**config.mk**
```make
export PLATFORM = asap7
export DESIGN_NAME = pc_fetch_sequencer_flat
export DESIGN_NICKNAME = d
export VERILOG_FILES = /design/src/rtl/pc_fetch_sequencer_if.sv /design/src/rtl/pc_fetch_sequencer.sv /design/src/flat_wrapper.sv
export SDC_FILE = /design/constraint.sdc
export NUM_CORES = 1
export LEC_CHECK = 0
export ABC_AREA = 1
export BUFFER_PORTS_ARGS = -buffer_cell BUFx2_ASAP7_75t_R
export CAP_MARGIN = 20
export CORE_MARGIN = 1.2
export CORE_UTILIZATION = 40
export CORNER = TC
export DETAILED_ROUTE_END_ITERATION = 10
export SLEW_MARGIN = 5
export SYNTH_ARGS = -nofsm -noshare
export SYNTH_HDL_FRONTEND = slang
export SYNTH_SLANG_ARGS = --single-unit
```
**constraint.sdc**
```tcl
# times in ps, capacitances in fF
create_clock -name clk -period 350 [get_ports clk]
set_input_delay 0 -clock clk [delete_from_list [all_inputs] [get_ports clk]]
set_output_delay 0 -clock clk [all_outputs]
set_load 1 [all_outputs]
```
**src/rtl/pc_fetch_sequencer_if.sv**
```systemverilog
// Instruction-fetch request channel between the PC sequencer (master) and
// instruction memory (slave).
interface pc_fetch_sequencer_if #(
  parameter int unsigned WIDTH = 16
);
  logic             fetch_valid;
  logic             fetch_ready;
  logic [WIDTH-1:0] fetch_addr;

  modport master (output fetch_valid, output fetch_addr, input fetch_ready);
  modport slave  (input fetch_valid, input fetch_addr, output fetch_ready);
endinterface

```
**src/rtl/pc_fetch_sequencer.sv**
```systemverilog
// Program-counter fetch sequencer: FETCH/HALT FSM around a load/increment PC.
// Optional return stack enabled by defining PC_CALL_STACK_EN.
module pc_fetch_sequencer #(
  parameter int unsigned      WIDTH        = 16,
  parameter logic [WIDTH-1:0] RESET_VECTOR = '0,
  parameter int unsigned      STACK_DEPTH  = 4
) (
  input  logic                    clk,
  input  logic                    rst_n,
  input  logic                    run,
  input  logic                    halt_req,
  input  logic                    jump_en,
  input  logic [WIDTH-1:0]        jump_addr,
  input  logic                    call_en,
  input  logic                    ret_en,
  pc_fetch_sequencer_if.master    bus,
  output logic [1:0]              state,
  output logic                    wrap,
  output logic                    stack_err
);

  typedef enum logic [1:0] {
    IDLE   = 2'b00,
    FETCH  = 2'b01,
    HALTED = 2'b10
  } state_t;

  state_t           cur_state, next_state;
  logic [WIDTH-1:0] pc, pc_next, pc_inc;
  logic [WIDTH-1:0] target, target_next, req_target, eff_target;
  logic             pending, pending_next, req_take, eff_pending;
  logic             hs, wrap_next;

  assign pc_inc          = pc + WIDTH'(1);
  assign bus.fetch_addr  = pc;
  assign bus.fetch_valid = (cur_state == FETCH);
  assign state           = cur_state;
  assign hs              = (cur_state == FETCH) && bus.fetch_ready;

`ifdef PC_CALL_STACK_EN
  localparam int unsigned SPW  = $clog2(STACK_DEPTH + 1);
  localparam int unsigned IDXW = (STACK_DEPTH > 1) ? $clog2(STACK_DEPTH) : 1;

  logic [WIDTH-1:0] stack_mem [STACK_DEPTH];
  logic [SPW-1:0]   sp;
  logic             push, pop, err_set, err_q, full, empty;

  assign full      = (sp == SPW'(STACK_DEPTH));
  assign empty     = (sp == '0);
  assign stack_err = err_q;
`else
  logic unused_cfg;
  assign unused_cfg = (^{call_en, ret_en}) ^ (STACK_DEPTH == 0);
  assign stack_err  = 1'b0;
`endif

  // Decode at most one request per edge; a rejected call/ret also drops jump_en.
  always_comb begin
    req_take   = 1'b0;
    req_target = target;
`ifdef PC_CALL_STACK_EN
    push    = 1'b0;
    pop     = 1'b0;
    err_set = 1'b0;
    if (ret_en) begin
      if (empty) begin
        err_set = 1'b1;
      end else begin
        pop        = 1'b1;
        req_take   = 1'b1;
        req_target = stack_mem[IDXW'(sp - SPW'(1))];
      end
    end else if (call_en) begin
      if (full) begin
        err_set = 1'b1;
      end else begin
        push       = 1'b1;
        req_take   = 1'b1;
        req_target = jump_addr;
      end
    end else if (jump_en) begin
      req_take   = 1'b1;
      req_target = jump_addr;
    end
`else
    if (jump_en) begin
      req_take   = 1'b1;
      req_target = jump_addr;
    end
`endif
  end

  // A request arriving on a handshake edge takes effect in that same update.
  always_comb begin
    eff_pending  = req_take | pending;
    eff_target   = req_take ? req_target : target;
    next_state   = cur_state;
    pc_next      = pc;
    pending_next = eff_pending;
    target_next  = eff_target;
    wrap_next    = 1'b0;
    unique case (cur_state)
      IDLE, HALTED: begin
        if (run) next_state = FETCH;
      end
      FETCH: begin
        if (hs) begin
          pc_next      = eff_pending ? eff_target : pc_inc;
          pending_next = 1'b0;
          wrap_next    = !eff_pending && (pc == '1);
          if (halt_req) next_state = HALTED;
        end
      end
      default: next_state = IDLE;
    endcase
  end

  always_ff @(negedge clk or negedge rst_n) begin
    if (!rst_n) begin
      cur_state <= IDLE;
      pc        <= RESET_VECTOR;
      pending   <= 1'b0;
      target    <= '0;
      wrap      <= 1'b0;
    end else begin
      cur_state <= next_state;
      pc        <= pc_next;
      pending   <= pending_next;
      target    <= target_next;
      wrap      <= wrap_next;
    end
  end

`ifdef PC_CALL_STACK_EN
  always_ff @(negedge clk or negedge rst_n) begin
    if (!rst_n) begin
      sp    <= '0;
      err_q <= 1'b0;
    end else begin
      if (push)     sp <= sp + SPW'(1);
      else if (pop) sp <= sp - SPW'(1);
      if (err_set)  err_q <= 1'b1;
    end
  end

  always_ff @(negedge clk) begin
    if (push) stack_mem[IDXW'(sp)] <= pc_inc;
  end
`endif

endmodule

```
**src/flat_wrapper.sv**
```systemverilog
// flat-port wrapper written by rule: the top's interface ports become plain ports
module pc_fetch_sequencer_flat 
#(
  parameter int unsigned      WIDTH        = 16,
  parameter logic [WIDTH-1:0] RESET_VECTOR = '0,
  parameter int unsigned      STACK_DEPTH  = 4
)
  (clk, rst_n, run, halt_req, jump_en, jump_addr, call_en, ret_en, state, wrap, stack_err, bus_fetch_valid, bus_fetch_addr, bus_fetch_ready);
  pc_fetch_sequencer_if #(.WIDTH(WIDTH)) bus_i ();
  input  logic clk;
  input  logic rst_n;
  input  logic run;
  input  logic halt_req;
  input  logic jump_en;
  input  logic [WIDTH-1:0] jump_addr;
  input  logic call_en;
  input  logic ret_en;
  output logic [1:0] state;
  output logic wrap;
  output logic stack_err;
  output wire logic [$bits(bus_i.fetch_valid)-1:0] bus_fetch_valid;
  output wire logic [$bits(bus_i.fetch_addr)-1:0] bus_fetch_addr;
  input wire logic [$bits(bus_i.fetch_ready)-1:0] bus_fetch_ready;
  assign bus_fetch_valid = bus_i.fetch_valid;
  assign bus_fetch_addr = bus_i.fetch_addr;
  assign bus_i.fetch_ready = bus_fetch_ready;
  pc_fetch_sequencer #(.WIDTH(WIDTH), .RESET_VECTOR(RESET_VECTOR), .STACK_DEPTH(STACK_DEPTH)) u_core (.clk(clk), .rst_n(rst_n), .run(run), .halt_req(halt_req), .jump_en(jump_en), .jump_addr(jump_addr), .call_en(call_en), .ret_en(ret_en), .bus(bus_i), .state(state), .wrap(wrap), .stack_err(stack_err));
endmodule
```
==> results of run 1 <==
-- path summary, 6_finish.rpt --
check,to,startpoint,cells after the start,slack (ps)
worst max-delay path,state[0],u_core.state[0]$_DFFE_NN0P_,3,-18
worst min-delay path,u_core.target[11]$_DFF_NN0_,u_core.target[11]$_DFF_NN0_,2,69
worst max register to register,u_core.bus.fetch_addr[4]$_DFFE_NN0P_,u_core.state[0]$_DFFE_NN0P_,8,76
worst min register to register,u_core.target[11]$_DFF_NN0_,u_core.target[11]$_DFF_NN0_,2,69
max in group asynchronous,u_core.target[15]$_DFF_NN0_,rst_n,1,176
min in group asynchronous,u_core.target[4]$_DFF_NN0_,rst_n,1,135
-- per-layer routing --
layer | wire length, um | up-vias | GRT usage [%]
M1 | - | 983 | -
M2 | 232 | 1299 | 13.3
M3 | 285 | 129 | 11.4
M4 | 62 | 45 | 3.19
M5 | 44 | 0 | 4.03
M6 | 0 | 0 | 0
M7 | 0 | - | 0
-- placed cells by master, fill, tap and decap left out, drive strengths merged, types with 2 or more instances in the layout --
cell,count
NOR2,34
AO21,28
DFFASRHQN,36
NAND2,31
AND3,2
BUF,79
OAI22,2
AOI21,9
AOI22,2
OAI21,14
INV,69
OA21,10
OA22,2
AND2,9
NAND3,2
TIEHI,36
-- worst reg2reg max path: stages (launching register included) --
cell         delay [ps]
DFFASRHQNx1          72
BUFx3                30
INVx4                 8
BUFx3                15
AND3x1               39
BUFx6f               30
OA21x2               30
AND3x1               28
NOR2x1               10
-- flip-flops by register name, indices dropped and copies added, names as in the netlist --
| signal | flops |
|---|---|
| u_core.wrap | 1 |
| u_core.bus.fetch_addr | 16 |
| u_core.pending | 1 |
| u_core.state | 2 |
| u_core.target | 16 |
-- per-stage QoR --
| step | utilization, % | cell area [um^2] | TNS (ps) |
|---|---|---|---|
| floorplan | - | 33.3 | 0 |
| global placement | 49.7 | 38.0 | 0 |
| detailed placement | 49.7 | 38.0 | 0 |
| CTS | 54.1 | 41.4 | -24.6 |
| global route | 55.1 | 42.2 | -55.3 |
| finish | 55.1 | 42.2 | -26.3 |
-- cell type report --
class / count / area, um^2 / share of cell area, %
clock inverter: 38 / 1.69 / 4.01
timing repair buffer: 74 / 6.27 / 14.9
multi-input combinational: 152 / 15.1 / 35.7
tap: 64 / 1.87 / 4.42
clock buffer: 5 / 0.365 / 0.864
tie: 37 / 1.62 / 3.84
sequential: 36 / 13.6 / 32.4
inverter: 31 / 1.65 / 3.91
-- power groups by stage --
stage / sequential, mW / combinational [mW] / clock, mW
detailed placement: 0.199 / 0.274 / 0.0240
finish: 0.182 / 0.349 / 0.107
floorplan: 0.202 / 0.198 / 0.0240
global route: 0.184 / 0.369 / 0.118
global placement: 0.199 / 0.273 / 0.0240
CTS: 0.182 / 0.328 / 0.108
-- cells in the mapped netlist, types with 2 or more instances --
cell,n
DFFASRHQNx1,36
NOR2x1,33
NAND2x1,30
INVx1,28
AO21x1,27
OAI21x1,14
OA21x2,10
AND2x2,9
AOI21x1,9
BUFx2,3
BUFx6f,3
INVx4,3
AND3x1,2
AOI22x1,2
BUFx12f,2
BUFx3,2
NAND3x1,2
OA22x2,2
OAI22x1,2
-- timing repair --
item / CTS / global route
setup buffers: 13 / 8
pin swaps: 1 / 1
endpoints found under the setup margin: 15 / 11
resized for setup: 9 / 8
-- cell families after synthesis --
| kind of cell | synth area share (%) |
|---|---|
| buffers and inverters | 9.19 |
| AND/OR/NAND/NOR | 23.5 |
| other | 0.276 |
| AO/OA/AOI/OAI | 23.5 |
| flip-flops | 43.0 |
| XOR/XNOR | 0.506 |
==> reports/summary.txt, run 1 <==
Root Driver -> BUFx2
Layout Skew -> 7.89 ps
main area contributors after synthesis -> DFFASRHQNx1, NOR2x1, NAND2x1
Post-Syn Area -> 31.7 um^2
Slew HR -> 49.5%
routability cong. -> 0.535
Seq/Total Area, Yosys -> 43.0%
DRT Wirelength -> 626 um
Net Sw Power -> 0.277 mW
Final ANT Viol Nets -> 0
first-pass GRT wire length -> 1.06 mm
CTS HTree Levels -> 2
combinational share of power -> 54.7%
drt first-iter violations -> 20
clock sink count -> 36
PD cells -> 15100 nW/um^2
critical path class -> reg2out
antenna cells -> 0
Vias/cell -> 5.62
Finished Layout Cells -> 437
CP Capture Type -> output port
Syn Area/Cell -> 0.137 um^2
unrepaired setup endpoints after global routing -> true
First-pass DRT Iterations -> 3
share of layout cells above drive strength 1 -> 31.9%
HP Class -> reg2reg
CP Cell Sequence -> BUFx3 -> INVx4 -> BUFx6f
VDD IR max -> 0.00259 V
leakage -> 27.7 nW
Die Y -> 11.3 um
hold_buf cts -> 0
Tot Pwr -> 0.637 mW
# DRC -> 0
total internal power -> 0.360 mW
pre-CTS setup slack -> 7.20 ps
DR vias -> 2456
unique cell type count in the Yosys netlist -> 32
Clk pwr share -> 16.8%
TritonCTS Buffers -> 5
Worst path slowest cell -> DFFASRHQNx1
status -> finished, violations left
Seq pwr share -> 28.5%
placed insts -> 374
crit-path max cell delay -> 72 ps
remaining global-route overflow -> 0
CTS tree -> done
ys flop type -> DFFASRHQNx1
Syn Inst Count -> 232
Synth top area share -> 43.0%
Max-Cap Viols -> 0
Setup-failing EPs final -> 2
Hold Fails Final Rpt -> 0
startpoint types -> flop
Max Root-Sink Buffers -> 2
core footprint -> 76.5 um^2
failing checks -> setup timing
Ports -> 45
initial core utilization -> 41.5%
total track usage -> 6.41%
Worst Hold Margin -> 68.9 ps
# rows -> 32
Worst Path Arrival -> 368 ps
Yosys reg bits -> 36
hpwl dp -> 467 um
worst skew pair latency -> 69 ps
CP required -> 350 ps
fillers -> 482
Worst-Margin Slew -> 162 ps
number of synthesis warnings -> 1
Sw Ratio -> 43.5%
pin count of the biggest net entering global routing -> 37
crit-path max FO -> 4
DR WL/cell -> 1.43 um
CP top delay family -> flip-flops
Bufs and invs on worst path -> 3
area leader, netlist -> DFFASRHQNx1
Die Width -> 11.3 um
NumNets Final -> 397
Synth-to-Final Area Change -> 33.0%
PnR worst setup slack -> -17.9 ps
Slew Limit Fails -> 0
CTS clk-pin slew, worst paths -> 16 ps
Port Buf Inserts -> 41
Synth async-reset ratio -> 100%
vias in the first global route -> 2435
DIE AREA -> 128 um^2
(Power assumes the default switching activity.)
==> inputs of run 2 (changes only) <==
- CELL_PAD_IN_SITES_DETAIL_PLACEMENT: not set -> 1
- CELL_PAD_IN_SITES_GLOBAL_PLACEMENT: not set -> 1
- PLACE_DENSITY_LB_ADDON: not set -> 0.1
==> reports/summary.txt, run 2 (same netlist as run 1, synthesis figures left out) <==
status -> finished, violations left
failing checks -> setup timing
Slew Limit Fails -> 0 (unchanged)
drt first-iter violations -> 76 (+280%)
pin count of the biggest net entering global routing -> 37 (unchanged)
DRT Wirelength -> 679 um (+8.5%)
crit-path max FO -> 4 (unchanged)
VDD IR max -> 0.00295 V (+14%)
Synth-to-Final Area Change -> 34.0%
DR vias -> 2502 (+1.9%)
most common cell after layout, fill and taps aside -> INVx1
CTS clk-pin slew, worst paths -> 16 ps (about the same)
First-pass DRT Iterations -> 2 (-1)
Setup-failing EPs final -> 2 (unchanged)
Final ANT Viol Nets -> 0 (unchanged)
Hold Fails Final Rpt -> 0 (unchanged)
Slew HR -> 48.7% (-0.81 points)
Ports -> 45 (unchanged)
clock sink count -> 36 (unchanged)
Multi-input gate area -> 15.1 um^2 (unchanged)
antenna cells -> 0 (unchanged)
TritonCTS Buffers -> 5 (unchanged)
DR WL/cell -> 1.55 um (+8.0%)
Die Width -> 11.3 um (unchanged)
initial core utilization -> 41.5% (unchanged)
first-pass GRT wire length -> 1.12 mm (+6.2%)
CP required -> 350 ps (about the same)
Reg area -> 13.6 um^2 (unchanged)
commonest cells after routing, fill and taps aside -> INVx1, BUFx3, DFFASRHQNx1, TIEHIx1, BUFx2
critical path class -> reg2out
Port Buf Inserts -> 41 (unchanged)
NumNets Final -> 398 (+0.25%)
CTS HTree Levels -> 2 (unchanged)
M2 wire length -> 272 um (+17%)
vias in the first global route -> 2564 (+5.3%)
Max Root-Sink Buffers -> 2 (unchanged)
Worst-Margin Slew -> 164 ps (+2.60 ps)
crit-path max cell delay -> 72 ps (about the same)
PD cells -> 15500 nW/um^2 (+2.7%)
startpoint types -> flop
# rows -> 32 (unchanged)
total track usage -> 6.92% (+0.50 points)
M3 WL -> 305 um (+7.0%)
worst skew pair latency -> 72 ps (+3 ps)
final core occ -> 55.5% (+0.42 points)
unrepaired setup endpoints after global routing -> true
fillers -> 634 (+32%)
Root Driver -> BUFx2
Layout Skew -> 10.6 ps (+2.69 ps)
# DRC -> 0 (unchanged)
leakage -> 28.2 nW (+1.9%)
PnR worst setup slack -> -20.7 ps (-2.73 ps)
CTS tree -> done
M4 WL -> 60 um (-3.2%)
Die Y -> 11.3 um (unchanged)
Worst path slowest cell -> DFFASRHQNx1
routability cong. -> 0.547 (+2.2%)
hpwl dp -> 500 um (+7.0%)
CP Capture Type -> output port
Max-Cap Viols -> 0 (unchanged)
Worst Hold Margin -> 68.6 ps (-0.295 ps)
core footprint -> 76.5 um^2 (unchanged)
CP Cell Sequence -> BUFx3 -> INVx4 -> BUFx6f
DIE AREA -> 128 um^2 (unchanged)
HP Class -> reg2reg
Vias/cell -> 5.70 (+1.4%)
remaining global-route overflow -> 0 (unchanged)
share of layout cells above drive strength 1 -> 32.5% (+0.63 points)
Worst Path Arrival -> 371 ps (+3 ps)
Fin Setup TNS -> -33.3 ps (-6.99 ps)
-- run 2: cell type report --
cell class | count | area share, %
clock buffers | 6 | 1.34
clock inverters | 38 | 4.05
inverters | 31 | 3.88
multi-input cells | 152 | 35.5
flip-flops and latches | 36 | 32.1
well taps | 64 | 4.39
tie cells | 37 | 3.81
repair buffers | 75 | 15.0
-- run 2: power breakdown --
group | internal [mW] | switching (mW)
sequential | 0.158 | 0.0235
clock | 0.0464 | 0.0780
combinational | 0.172 | 0.182
-- run 2: stage by stage --
stage / std cells / power [mW] / instance area, um^2 / setup WS [ps]
after floorplan: 267 / 0.423 / 33.3 / 19.9
after global placement: 373 / 0.492 / 37.9 / 9.44
after detailed placement: 373 / 0.495 / 37.9 / 6.11
after CTS: 431 / 0.638 / 41.7 / -21.6
after global routing: 439 / 0.696 / 42.5 / -30.1
final: 439 / 0.660 / 42.5 / -20.7
-- run 2: final timing paths --
check | depth (start not counted) | slack (ps) | to | startpoint
min in group asynchronous | 1 | 135 | u_core.target[14]$_DFF_NN0_ | rst_n
max in group asynchronous | 1 | 177 | u_core.target[7]$_DFF_NN0_ | rst_n
min | 2 | 69 | u_core.target[15]$_DFF_NN0_ | u_core.target[15]$_DFF_NN0_
min reg2reg | 2 | 69 | u_core.target[15]$_DFF_NN0_ | u_core.target[15]$_DFF_NN0_
max reg2reg | 7 | 87 | u_core.bus.fetch_addr[4]$_DFFE_NN0P_ | u_core.state[0]$_DFFE_NN0P_
max | 3 | -21 | state[0] | u_core.state[0]$_DFFE_NN0P_
-- run 2: routing by layer --
metal,vias to the layer above,part of all wire [%],GRT usage [%]
M4,50,8.8,3.54
M5,0,5.9,3.60
M1,986,-,-
M6,0,0,0
M3,118,45,12.4
M2,1348,40,14.8
M7,-,0,0
-- run 2: timing repair --
action,4_1_cts,5_1_grt
setup buffers,15,8
setup endpoints to repair,15,12
resized for setup,11,10
hold buffers,0,0
pin swaps,1,0
-- run 2: worst max-delay path, delay by kind of cell (launching register included) --
kind | cells | cell delay (ps)
flip-flops | 1 | 72
buffers and inverters | 3 | 52
==> inputs of run 3 (changes only) <==
- CAP_MARGIN: 20 -> 40
- GPL_TIMING_DRIVEN: not set -> 0
- MAX_ROUTING_LAYER: not set -> M5
==> reports/summary.txt, run 3 (same netlist as run 1, synthesis figures left out) <==
status -> finished, violations left
failing checks -> setup timing
CP top delay family -> flip-flops
Bufs and invs on worst path -> 3 (unchanged)
PD cells -> 17000 nW/um^2 (+9.4%)
Tot Pwr -> 0.757 mW (+15%)
Sw Ratio -> 38.6% (-4.3 points)
critical path class -> reg2out
most common cell after layout, fill and taps aside -> INVx1
pin count of the biggest net entering global routing -> 37 (unchanged)
first-pass GRT wire length -> 1.19 mm (+6.0%)
routability cong. -> 0.606 (+11%)
Port Buf Inserts -> 40 (-2.4%)
Net Sw Power -> 0.293 mW (+3.4%)
crit-path max cell delay -> 64 ps (-9 ps)
combinational share of power -> 50.2% (-3.5 points)
DR WL/cell -> 1.62 um (+4.6%)
# DRC -> 0 (unchanged)
vias in the first global route -> 2688 (+4.8%)
Max-Cap Viols -> 0 (unchanged)
CTS tree -> done
VDD IR max -> 0.00330 V (+12%)
clock sink count -> 36 (unchanged)
Hold Fails Final Rpt -> 0 (unchanged)
NumNets Final -> 406 (+2.0%)
Seq pwr share -> 23.8% (-3.7 points)
CTS HTree Levels -> 2 (unchanged)
Max Root-Sink Buffers -> 2 (unchanged)
Layout Skew -> 7.94 ps (-2.64 ps)
pre-CTS setup slack -> -10.4 ps (-16.5 ps)
CP Cell Sequence -> INVx2 -> BUFx3 -> BUFx6f
Slew Limit Fails -> 0 (unchanged)
DIE AREA -> 128 um^2 (unchanged)
hpwl dp -> 516 um (+3.2%)
worst skew pair latency -> 71 ps (about the same)
TritonCTS Buffers -> 5 (unchanged)
HP Class -> reg2reg
share of layout cells above drive strength 1 -> 34.2% (+1.7 points)
Die Width -> 11.3 um (unchanged)
initial core utilization -> 41.5% (unchanged)
hold_buf cts -> 0 (unchanged)
final core occ -> 58.3% (+2.8 points)
Root Driver -> BUFx2
# rows -> 32 (unchanged)
drt first-iter violations -> 48 (-37%)
DR vias -> 2504 (+0.080%)
leakage -> 31.7 nW (+12%)
Worst path slowest cell -> DFFASRHQNx1
Finished Layout Cells -> 447 (+1.8%)
crit-path max FO -> 2 (-2)
Slew HR -> 49.0% (+0.33 points)
unrepaired setup endpoints after global routing -> true
Fin Setup TNS -> -38.5 ps (-5.23 ps)
CP required -> 350 ps (about the same)
CTS clk-pin slew, worst paths -> 14 ps (about the same)
core footprint -> 76.5 um^2 (unchanged)
remaining global-route overflow -> 0 (unchanged)
Clk pwr share -> 26.0% (+7.1 points)
commonest cells after routing, fill and taps aside -> INVx1, BUFx3, BUFx2, DFFASRHQNx1, TIEHIx1
Worst Path Arrival -> 365 ps (-6 ps)
Worst-Margin Slew -> 163 ps (-1.05 ps)
antenna cells -> 0 (unchanged)
CP Capture Type -> output port
Vias/cell -> 5.60 (-1.7%)
total track usage -> 9.68% (+2.8 points)
Synth-to-Final Area Change -> 40.6%
PnR worst setup slack -> -15.1 ps (+5.58 ps)
Final ANT Viol Nets -> 0 (unchanged)
DRT Wirelength -> 723 um (+6.5%)
Die Y -> 11.3 um (unchanged)
startpoint types -> flop
placed insts -> 371 (-0.54%)
Ports -> 45 (unchanged)
Setup-failing EPs final -> 3 (+1)
total internal power -> 0.465 mW (+23%)
First-pass DRT Iterations -> 2 (unchanged)
[run 3: metal layers]
| metal | routed length (um) | GRT usage [%] | vias to the layer above |
|---|---|---|---|
| M7 | 0 | - | - |
| M6 | 0 | - | 0 |
| M5 | 41 | 3.64 | 0 |
| M4 | 58 | 3.19 | 46 |
| M3 | 343 | 14.4 | 121 |
| M2 | 279 | 15.3 | 1335 |
| M1 | - | - | 1002 |
[run 3: worst reg2reg max path, stage delays in order, from the launching register on]
cell         delay [ps]
DFFASRHQNx1          63
BUFx3                28
INVx4                 9
BUFx3                15
AND3x1               25
BUFx6f               25
INVx4                16
BUFx12f              22
AO21x1               28
OAI22x1              14
[run 3: cell type report]
type	count	area (um^2)
Fill cell	607	31.9
Tie cell	37	1.62
Inverter	31	1.65
Buffer	10	1.36
Timing Repair Buffer	73	6.09
Clock buffer	8	1.68
Clock inverter	36	1.57
Sequential cell	36	13.6
Multi-Input combinational cell	152	15.1
Tap cell	64	1.87
[run 3: per-stage QoR]
step	hold slack (ps)	cell area, um^2
floorplan	64.9	33.3
global placement	68.6	38.0
detailed placement	69.3	38.0
CTS	69.5	43.9
global route	71.8	44.6
finish	69.1	44.6
[run 3: power by group through the flow]
stage                     Combinational, mW  Sequential [mW]  Clock [mW]
final                                 0.381            0.180       0.197
after global routing                  0.401            0.182       0.212
after CTS                             0.359            0.179       0.198
after detailed placement              0.259            0.208      0.0240
after global placement                0.257            0.207      0.0240
after floorplan                       0.198            0.202      0.0240
[run 3: worst paths after layout]
check	from	depth (start not counted)	endpoint	slack, ps
max in group asynchronous	rst_n	1	u_core.bus.fetch_addr[2]$_DFFE_NN0P_	177
min in group asynchronous	rst_n	1	u_core.target[15]$_DFF_NN0_	132
worst max register to register	u_core.state[0]$_DFFE_NN0P_	9	u_core.bus.fetch_addr[5]$_DFFE_NN0P_	83
worst min-delay path	u_core.target[14]$_DFF_NN0_	2	u_core.target[14]$_DFF_NN0_	69
worst max-delay path	u_core.state[1]$_DFFE_NN0P_	3	state[1]	-15
worst min register to register	u_core.target[14]$_DFF_NN0_	2	u_core.target[14]$_DFF_NN0_	69
[run 3: what timing repair did]
item                       in CTS  in global routing
setup endpoints to repair      19                 13
pin swaps                       0                  0
setup buffers                  26                  7
resized for setup              14                 10
